[config.mk]
export PLATFORM = asap7
export DESIGN_NAME = uart_hex_tx
export DESIGN_NICKNAME = d
export VERILOG_FILES = /design/src/rtl/uart_hex_tx.sv
export SDC_FILE = /design/constraint.sdc
export NUM_CORES = 1
export LEC_CHECK = 0
export BUFFER_PORTS_ARGS = -buffer_cell BUFx2_ASAP7_75t_R
export CORE_UTILIZATION = 61
export CORNER = TC
export DETAILED_ROUTE_END_ITERATION = 7
export GPL_TIMING_DRIVEN = 0
export PLACE_DENSITY = 0.83
export SYNTH_ARGS = -nofsm -noshare
export SYNTH_HDL_FRONTEND = slang
export SYNTH_SLANG_ARGS = --single-unit
[constraint.sdc]
# times in ps, capacitances in fF
create_clock -name clk -period 605 [get_ports clk]
set_input_delay 30.25 -clock clk [delete_from_list [all_inputs] [get_ports clk]]
set_output_delay 30.25 -clock clk [all_outputs]
set_load 1 [all_outputs]
[src/rtl/uart_hex_tx.sv]
// ASCII hex formatter feeding a byte-wide UART TX handshake (data/valid/ready).
// Define UART_HEX_PREFIX_EN to begin every message with "0x".
module uart_hex_tx #(
  parameter int unsigned DATA_WIDTH = 32,
  parameter int unsigned UPPERCASE  = 1,
  parameter int unsigned NEWLINE    = 1
) (
  input  logic                  clk,
  input  logic                  rst_n,
  input  logic [DATA_WIDTH-1:0] value,
  input  logic                  start,
  output logic                  busy,
  output logic                  done,
  output logic [7:0]            tx_data,
  output logic                  tx_valid,
  input  logic                  tx_ready
);

  localparam int unsigned NDIG  = DATA_WIDTH / 4;
  localparam int unsigned CNT_W = (NDIG > 1) ? $clog2(NDIG) : 1;
  localparam logic [CNT_W-1:0] CNT_LAST = CNT_W'(NDIG - 1);

  localparam logic [2:0] ST_IDLE  = 3'd0;
`ifdef UART_HEX_PREFIX_EN
  localparam logic [2:0] ST_PFX0  = 3'd1;
  localparam logic [2:0] ST_PFXX  = 3'd2;
`endif
  localparam logic [2:0] ST_DIGIT = 3'd3;
  localparam logic [2:0] ST_CR    = 3'd4;
  localparam logic [2:0] ST_LF    = 3'd5;
  localparam logic [2:0] ST_FIN   = 3'd6;

  logic [2:0]            state_reg, state_next;
  logic [DATA_WIDTH-1:0] value_reg, value_next;
  logic [CNT_W-1:0]      cnt_reg, cnt_next;
  logic [CNT_W-1:0]      cnt_inc;
  logic [7:0]            tx_data_reg, tx_data_next;
  logic                  tx_valid_reg, tx_valid_next;
  logic                  busy_reg, busy_next;
  logic                  done_reg, done_next;
  logic                  xfer;
  logic [3:0]            nib [NDIG];

  function automatic logic [7:0] hex_char(input logic [3:0] n);
    logic [7:0] alpha_base;
    alpha_base = (UPPERCASE != 0) ? 8'h41 : 8'h61;
    if (n < 4'd10) return 8'h30 + {4'h0, n};
    return alpha_base + {4'h0, n} - 8'd10;
  endfunction

  // nib[0] is the most significant nibble, so the counter walks MSN first
  genvar gi;
  generate
    for (gi = 0; gi < NDIG; gi++) begin : g_nib
      assign nib[gi] = value_reg[DATA_WIDTH-1-4*gi -: 4];
    end
  endgenerate

  assign cnt_inc = cnt_reg + 1'b1;
  assign xfer    = tx_valid_reg && tx_ready;

  always_comb begin
    state_next    = state_reg;
    value_next    = value_reg;
    cnt_next      = cnt_reg;
    tx_data_next  = tx_data_reg;
    tx_valid_next = tx_valid_reg;
    busy_next     = busy_reg;
    done_next     = 1'b0;
    case (state_reg)
      ST_IDLE: begin
        if (start) begin
          value_next    = value;
          cnt_next      = '0;
          busy_next     = 1'b1;
          tx_valid_next = 1'b1;
`ifdef UART_HEX_PREFIX_EN
          state_next    = ST_PFX0;
          tx_data_next  = 8'h30;
`else
          state_next    = ST_DIGIT;
          tx_data_next  = hex_char(value[DATA_WIDTH-1 -: 4]);
`endif
        end
      end
`ifdef UART_HEX_PREFIX_EN
      ST_PFX0: begin
        if (xfer) begin
          state_next   = ST_PFXX;
          tx_data_next = 8'h78;
        end
      end
      ST_PFXX: begin
        if (xfer) begin
          state_next   = ST_DIGIT;
          tx_data_next = hex_char(nib[0]);
        end
      end
`endif
      ST_DIGIT: begin
        if (xfer) begin
          if (cnt_reg == CNT_LAST) begin
            if (NEWLINE != 0) begin
              state_next   = ST_CR;
              tx_data_next = 8'h0D;
            end else begin
              state_next    = ST_FIN;
              tx_data_next  = 8'h00;
              tx_valid_next = 1'b0;
              done_next     = 1'b1;
            end
          end else begin
            cnt_next     = cnt_inc;
            tx_data_next = hex_char(nib[cnt_inc]);
          end
        end
      end
      ST_CR: begin
        if (xfer) begin
          state_next   = ST_LF;
          tx_data_next = 8'h0A;
        end
      end
      ST_LF: begin
        if (xfer) begin
          state_next    = ST_FIN;
          tx_data_next  = 8'h00;
          tx_valid_next = 1'b0;
          done_next     = 1'b1;
        end
      end
      ST_FIN: begin
        // done is high during this state; busy drops as we return to IDLE
        state_next = ST_IDLE;
        busy_next  = 1'b0;
      end
      default: begin
        state_next    = ST_IDLE;
        busy_next     = 1'b0;
        tx_valid_next = 1'b0;
        tx_data_next  = 8'h00;
      end
    endcase
  end

  always_ff @(posedge clk or negedge rst_n) begin
    if (!rst_n) begin
      state_reg    <= ST_IDLE;
      value_reg    <= '0;
      cnt_reg      <= '0;
      tx_data_reg  <= 8'h00;
      tx_valid_reg <= 1'b0;
      busy_reg     <= 1'b0;
      done_reg     <= 1'b0;
    end else begin
      state_reg    <= state_next;
      value_reg    <= value_next;
      cnt_reg      <= cnt_next;
      tx_data_reg  <= tx_data_next;
      tx_valid_reg <= tx_valid_next;
      busy_reg     <= busy_next;
      done_reg     <= done_next;
    end
  end

  assign tx_data  = tx_data_reg;
  assign tx_valid = tx_valid_reg;
  assign busy     = busy_reg;
  assign done     = done_reg;

endmodule

# Word level (Yosys, flattened, before mapping)

Index checks and enable logic that the tools add are counted.

Bits in registers: 49
Output and inout port bits: 11

Add/sub/neg operators: 7
$lt $le $gt $ge: 3
Equal/unequal tests: 11
Multiplexer cells: 36
Bitwise gates (word level): 4
Reduce and logical (&&, ||, !) cells: 11

Operators with widths:

| operator                                           | count |
|---|---|
| two-way mux 8 bit                                  | 9 |
| one-hot mux 8 bit (5 select lines)                 | 1 |
| two-way mux 3 bit                                  | 8 |
| adder 7 x 4 -> 8 bit (first input constant)        | 2 |
| subtractor 8 x 4 -> 8 bit (second input constant)  | 2 |
| adder 6 x 4 -> 7 bit (first input constant)        | 2 |
| binary-select mux 4 bit (select 3 bit)             | 1 |
| == test 3 bit (second input constant)              | 4 |
| != test 2 bit (second input constant)              | 6 |
| one-hot mux 3 bit (4 select lines)                 | 1 |
| two-way mux 1 bit                                  | 11 |
| AND reduction 5 bit                                | 2 |
| less-than comparator 4 bit (second input constant) | 2 |
| two-way mux 4 bit                                  | 2 |
| one-hot mux 3 bit (2 select lines)                 | 1 |
| OR reduction 3 bit                                 | 2 |
| >= comparator 4 bit (second input constant)        | 1 |
| inverter 3 -> 4 bit                                | 1 |
| AND reduction 2 bit                                | 2 |
| AND reduction 4 bit                                | 1 |
| adder 3 x 1 -> 3 bit (second input constant)       | 1 |
| == test 3 x 2 -> 1 bit (second input constant)     | 1 |
| zero test 3 bit                                    | 1 |
| inverter 1 bit                                     | 3 |
| other kinds (5)                                    | 5 |

# Longest topological paths before layout

Gate-level depths: netlist (run 1).

Depth in word-level cells: 14
Gate-level depth with buffers: 8

# Worst setup path after synthesis (run 1)

OpenSTA, ideal clock, no wires.

Path type: reg-to-reg
Start: reg cnt_reg[0]
End: reg tx_data_reg[5], in the netlist tx_data[5]
Library setup time: 27.0 ps
Data arrival time: 280.3 ps
Slack: 297.7 ps
Stages on the path, launching flop included: 7
Buffers on the path: 0
Clock period less this slack: 307.3 ps
Cells stage by stage: DFFASRHQNx1 NOR2x1 XNOR2x2 OA33x2 OA21x2 OA211x2 AOI21x1

Cells in the longest elaborated chain, start to end: 14
Elaborated cells on any way between the ends: 19

RTL lines:

| item                                                                          | line | RTL |
|---|---|---|
| start, declared                                                               | 35   | `logic [CNT_W-1:0] cnt_reg, cnt_next;` |
| start signal, assigned                                                        | 158  | `cnt_reg <= cnt_next;` |
| parallel branches: the longest is 11 deep, another holds adder 7 x 4 -> 8 bit | --   |  |
| two-way mux 8 bit *                                                           | 102  | `if (cnt_reg == CNT_LAST) begin` |
| two-way mux 8 bit *                                                           | 101  | `if (xfer) begin` |
| one-hot mux 8 bit (5 select lines) *                                          | 70   | `case (state_reg)` |
| end signal, assigned                                                          | 159  | `tx_data_reg <= tx_data_next;` |
| end, declared                                                                 | 37   | `logic [7:0] tx_data_reg, tx_data_next;` |

Every way passes the cells marked *. The select of a mux whose other input is x is not followed.
A chain may end at the register's enable or synchronous reset.

# Worst setup path after layout (run 1)

Ends and elaborated chain as after synthesis.

==> results of run 1 <==
-- worst min-delay path, delay by kind of cell --
kind / cells / cell delay, ps
buffers and inverters: 2 / 32
AO/OA/AOI/OAI: 1 / 19
-- through the flow --
stage          std cells   util  area, um2
6_report             477  0.787       49.6
5_1_grt              477  0.787       49.6
4_1_cts              475  0.785       49.5
3_5_place_dp         440  0.745       46.9
3_3_place_gp         440  0.745       46.9
2_1_floorplan        337      -       41.9
-- synth_stat cells --
| library cell | n |
|---|---|
| DFFASRHQNx1 | 47 |
| AO21x1 | 45 |
| INVx1 | 31 |
| AND3x1 | 23 |
| NOR2x1 | 22 |
| NAND2x1 | 16 |
| OA211x2 | 15 |
| OR3x1 | 13 |
| BUFx2 | 11 |
| OA21x2 | 10 |
| AND2x2 | 8 |
| OAI21x1 | 8 |
| AOI21x1 | 5 |
| AO221x1 | 4 |
| OR2x2 | 4 |
| BUFx4f | 3 |
| INVx2 | 3 |
| AND4x1 | 2 |
| AO22x1 | 2 |
| AO32x1 | 2 |
| AOI22x1 | 2 |
| BUFx3 | 2 |
| XNOR2x2 | 2 |
| AOI221x1 | 1 |
| BUFx12f | 1 |
| BUFx6f | 1 |
| NAND2x2 | 1 |
| NAND3x1 | 1 |
| NOR2x2 | 1 |
| OA22x2 | 1 |
| OA33x2 | 1 |
| TIEHIx1 | 1 |
| TIELOx1 | 1 |
| XOR2x2 | 1 |
-- cells by family (layout without fill, tap and decap cells) --
| logic type | count (synthesis) | count (layout) | share of synthesized area |
|---|---|---|---|
| compound gates | 96 | 96 | 0.253 |
| xor+xnor | 3 | 3 | 0.0121 |
| buf+inv | 52 | 134 | 0.0818 |
| flops | 47 | 47 | 0.446 |
| other cells | 2 | 48 | 0.00219 |
| simple gates | 91 | 91 | 0.205 |
-- power by group --
part           total (uW)  internal, uW  switching (uW)
logic                 358           177             181
registers             178           151            26.9
clock network        38.7          10.8            27.9
-- final cells by class --
type                       count  area (um2)  area share
tap                           58        1.69      0.0341
multi-input combinational    190        18.7       0.378
sequential                    47        17.8       0.359
tie                           48        2.10      0.0423
inverter                      34        1.53      0.0309
clock inverter                 1      0.0729     0.00147
timing repair buffer          75        5.47       0.110
clock buffer                   6       0.437     0.00882
buffer                        18        1.74      0.0350
-- repair_timing --
action                                  CTS  global route
endpoints found under the hold margin    28             2
setup buffers                             0             0
hold buffers                             28             2
endpoints found under the setup margin    0             0
-- routing by layer --
layer	part of all wire	global-route usage
M7	0	0
M6	0	0
M3	0.50	0.199
M2	0.34	0.227
M4	0.12	0.0276
M5	0.033	0.0262
-- worst max-delay path by stage --
stage	end	cells past startpoint	start	slack, ps
2_1_floorplan	tx_data[5]$_DFFE_PN0P_	6	cnt_reg[0]$_DFFE_PN0P_	298
3_3_place_gp	tx_data[5]$_DFFE_PN0P_	6	cnt_reg[0]$_DFFE_PN0P_	285
3_5_place_dp	tx_data[5]$_DFFE_PN0P_	6	cnt_reg[0]$_DFFE_PN0P_	285
4_1_cts	tx_data[5]$_DFFE_PN0P_	6	cnt_reg[0]$_DFFE_PN0P_	281
5_1_grt	tx_data[5]$_DFFE_PN0P_	8	cnt_reg[0]$_DFFE_PN0P_	272
6_report	tx_data[5]$_DFFE_PN0P_	6	cnt_reg[0]$_DFFE_PN0P_	280
==> summary.txt, run 1 <==
Logic synthesis
  • Register bit total from synthesis: 47
  • Seq/Total Area, Yosys: 0.446
  • Area contributors post-synth: DFFASRHQNx1 45%, AO21x1 9.9%, AND3x1 5.0%, NOR2x1 4.8%, OA211x2 4.4%
  • Syn avg cell area: 0.137 um2
  • Leading area contributor after synthesis: DFFASRHQNx1
  • YS warnings: 1
  • Cells after synthesis: 291
  • Share of the synthesized area in the top cell type: 0.446
  • Post-synth cell types: 34
  • Mapped Area: 39.9 um2

Placement
  • Placer Congestion: 0.561
  • I/O Buffers: 45
  • Pre-CTS WS: 285 ps
  • DP Wirelength: 579 um

Setup path
  • Max incr delay on CP: 89 ps
  • Critical-path top delay cell: DFFASRHQNx1
  • Reg-to-Reg End: tx_data[5]$_DFFE_PN0P_
  • R2R Setup Slk: 280 ps
  • Critical Path End Type: register
  • Worst Path Required: 641 ps
  • WP buf/inv: 0
  • WP data arrival: 362 ps
  • CP Max Fanout: 7
  • Critical path start-end classification: reg -> reg
  • Crit-path cells: NOR2x1, XNOR2x2, OA33x2, OA21x2, OA211x2, AOI21x1
  • CP top delay family: compound AO/OA/AOI/OAI gates
  • Reg2reg start: cnt_reg[0]$_DFFE_PN0P_
  • Worst setup SP type: register
  • Worst R2R Path Depth: 6

Detailed routing
  • Total length of routed M4 wires: 98 um
  • Via total after detailed routing: 3049
  • Total wire length: 797 um
  • DRT iter0 DRCs: 58
  • Drc violations: 0
  • DRT M2 WL: 273 um
  • Routed len/inst: 1.67 um
  • Number of routed nets with antenna violations: 0
  • M3 wire len: 398 um
  • DRT Pass-1 Iters: 4
  • Vias per inst: 6.39

Power and ir drop
  • Power, Total: 575 uW
  • Leak pwr: 0.0324 uW
  • Power per cell area: 11600 nW/um2
  • Peak supply drop: 0.00261 V

STA
  • Slew HR: 0.358
  • Fin. Hold Viols: 0
  • Sum Neg Setup Slack: 0 ps
  • Setup-failing EPs final: 0
  • Period utilization: 0.538
  • Slew Viols, Final: 0
  • Layout Skew: 6.25 ps
  • Measured slew at the worst slew-check pin: 205 ps
  • Max Fclk: 3.07 GHz
  • Hold slack: 1.95 ps
  • Final min period: 325 ps
  • Final worst-path setup slack: 280 ps
  • RSZ-0062 raised after global routing: no

Clocking
  • CTS H-Tree Depth: 2
  • Reg clk slew, reported paths: 42 ps
  • Number of buffers created by CTS: 5
  • CTS Root Cell: BUFx2
  • Worst skew pair latency: 56 ps
  • Clock sinks: 47
  • CTS tree: built
  • Clock Path Buffers: 2
  • Resized Gates After CTS: 0

Die
  • Die X: 10.1 um
  • I/O pin count: 47
  • Initial Util: 0.634
  • Core ar.: 63.0 um2
  • Die Y: 10.1 um
  • # rows: 29
  • Die area: 102 um2

Global routing
  • Vias in the first global route: 2891
  • Gr ovfl total: 0
  • Largest net degree at the start of global routing: 48
  • First-pass GRT wire length: 1.28 mm
  • GRT Resource Usage Total: 0.0979

Layout
  • Share of layout cells above drive strength 1: 0.351
  • Ant. Diodes: 0
  • Nets: 455
  • Number of flip-flops in the largest register: 32
  • Most frequent cells in the layout: 92 x BUFx2, 47 x DFFASRHQNx1, 47 x TIEHIx1
  • Most common cell after layout, fill and taps aside: BUFx2
  • Layout area overhead: 24.3%
  • Fillers: 343

Hold path
  • Hold path depth: 3
  • Hold path endpoint: nib[3]$_DFFE_PN0P_
  • Hold Path Origin: value[3]
  • HP Class: in -> reg

Flow run
  • Max-cap violations: 0

Status
  • Outcome: finished, final reports clean
(Power assumes the default switching activity.)
==> run 2: changes to the inputs <==
Settings changed: CORE_UTILIZATION 61 to 52, PLACE_DENSITY 0.83 to 0.75.
Clock period 605 ps to 280 ps, I/O delays scaled along.
==> run 2 against run 1 <==
Effect of this change:
- the run now ends with hold timing, setup timing unresolved
- design area is 11% higher
- hold slack worse by 2.4 ps
- final cell count is 13% higher
- wire length is 2.6% higher
- maximum frequency is 5.4% higher
- global-route usage is 0.50 points lower
- largest power group unchanged
==> summary.txt, run 2 (synthesis gave the netlist of run 1 again) <==
Layout
  • Sequential cell area: 17.8 um2
  • Most frequent cells in the layout: 126 x BUFx2, 47 x DFFASRHQNx1, 47 x TIEHIx1
  • Number of flip-flops in the largest register: 32
  • Share of layout cells above drive strength 1: 0.434
  • Cell area after layout: 55.0 um2
  • Layout area overhead: 37.8%
  • Fillers: 421
  • Ant. Diodes: 0
  • Most common cell after layout, fill and taps aside: BUFx2
  • Final core occ: 0.732
  • Nets: 510
  • Multi-input logic area: 18.9 um2
  • Final std cells w/o fill: 539

Setup path
  • CP Max Fanout: 5
  • R2R Setup Slk: -29 ps
  • Reg-to-Reg End: tx_data[5]$_DFFE_PN0P_
  • Critical Path End Type: register
  • Worst Path Required: 319 ps
  • WP data arrival: 348 ps
  • Worst R2R Path Depth: 8
  • Reg2reg start: cnt_reg[0]$_DFFE_PN0P_
  • Worst setup SP type: register
  • Critical path start-end classification: reg -> reg

Detailed routing
  • DRT Pass-1 Iters: 4
  • Drc violations: 0
  • Via total after detailed routing: 3356
  • Routed len/inst: 1.52 um
  • Number of routed nets with antenna violations: 0
  • DRT iter0 DRCs: 72
  • Total wire length: 818 um
  • Vias per inst: 6.23

Clocking
  • Clock Path Buffers: 2
  • CTS tree: built
  • Number of buffers created by CTS: 5
  • Reg clk slew, reported paths: 42 ps
  • Clock sinks: 47
  • CTS H-Tree Depth: 2
  • CTS Root Cell: BUFx2
  • Worst skew pair latency: 56 ps

Die
  • Die Y: 10.8 um
  • I/O pin count: 47
  • Core ar.: 75.1 um2
  • Initial Util: 0.531
  • # rows: 32
  • Die area: 116 um2
  • Die X: 10.8 um

STA
  • Final min period: 309 ps
  • Final worst-path setup slack: -28.8 ps
  • Hold slack: -0.465 ps
  • Slew HR: 0.344
  • Slew Viols, Final: 0
  • Max Fclk: 3.24 GHz
  • RSZ-0062 raised after global routing: yes
  • Sum Neg Setup Slack: -173 ps
  • Layout Skew: 5.70 ps
  • Period utilization: 1.10
  • Setup-failing EPs final: 9
  • Fin. Hold Viols: 1
  • Measured slew at the worst slew-check pin: 210 ps

Global routing
  • Gr ovfl total: 0
  • Largest net degree at the start of global routing: 48
  • First-pass GRT wire length: 1.38 mm
  • Vias in the first global route: 3231
  • GRT Resource Usage Total: 0.0929

Power and ir drop
  • Leak pwr: 0.0391 uW
  • Power per cell area: 25000 nW/um2
  • Peak supply drop: 0.00629 V
  • Power, Total: 1380 uW

Placement
  • Area post-placement: 47.1 um2
  • I/O Buffers: 45
  • Placer Congestion: 0.547
  • Cell Count Post-Placement: 446
  • DP Wirelength: 581 um

Flow run
  • Max-cap violations: 0

Status
  • Outcome: complete, but fails checks
  • Violated checks: hold timing, setup timing

Hold path
  • HP Class: in -> async
## run 2: worst max-delay path by stage
stage | startpoint | to | slack (ps) | depth (start not counted)
floorplan | cnt_reg[0]$_DFFE_PN0P_ | tx_data[5]$_DFFE_PN0P_ | -25 | 6
global placement | cnt_reg[0]$_DFFE_PN0P_ | tx_data[5]$_DFFE_PN0P_ | -38 | 6
detailed placement | cnt_reg[0]$_DFFE_PN0P_ | tx_data[5]$_DFFE_PN0P_ | -39 | 6
CTS | cnt_reg[0]$_DFFE_PN0P_ | tx_data[5]$_DFFE_PN0P_ | -26 | 8
global route | cnt_reg[0]$_DFFE_PN0P_ | tx_data[5]$_DFFE_PN0P_ | -36 | 8
finish | cnt_reg[0]$_DFFE_PN0P_ | tx_data[5]$_DFFE_PN0P_ | -29 | 8
## run 2: area by class of cell
type	count	area share
tie cells	48	0.0382
repair buffers	130	0.182
flip-flops and latches	47	0.324
clock inverters	1	0.00186
well taps	64	0.0339
multi-input cells	190	0.343
clock buffers	7	0.0111
plain buffers	18	0.0371
inverters	34	0.0286
## run 2: power by group
part,switching [uW],leakage [uW],internal (uW)
Clock,62.7,0.000776,36.0
Combinational,417,0.0305,477
Sequential,57.5,0.00791,326
Total,537,0.0391,838
## run 2: metal layers
| metal | wire, um | global-route usage | up-vias |
|---|---|---|---|
| M1 | - | - | 1310 |
| M2 | 287 | 0.199 | 1815 |
| M3 | 424 | 0.199 | 194 |
| M4 | 83 | 0.0305 | 37 |
| M5 | 23 | 0.0239 | 0 |
| M6 | 0 | 0 | 0 |
| M7 | 0 | 0 | - |
## run 2: what timing repair did
item,in CTS,in global routing
setup endpoints to repair,20,20
resized for setup,20,5
hold buffers,66,1
pin swaps,15,9
gates cloned,2,0
endpoints found under the hold margin,81,1
setup buffers,13,3
## run 2: through the flow
stage,setup slack (ps),hold WS (ps)
6_report,-28.8,-0.465
5_1_grt,-36.0,0.499
4_1_cts,-26.0,1.43
3_5_place_dp,-38.6,38.8
3_3_place_gp,-37.7,38.4
2_1_floorplan,-24.6,-7.16
## run 2: worst max-delay path, stage by stage (launching register included)
cell	delay (ps)
DFFASRHQNx1	77
BUFx6f	29
BUFx6f	19
OA211x2	31
OR3x1	34
OA21x2	22
OA21x2	30
OA211x2	35
AOI21x1	13
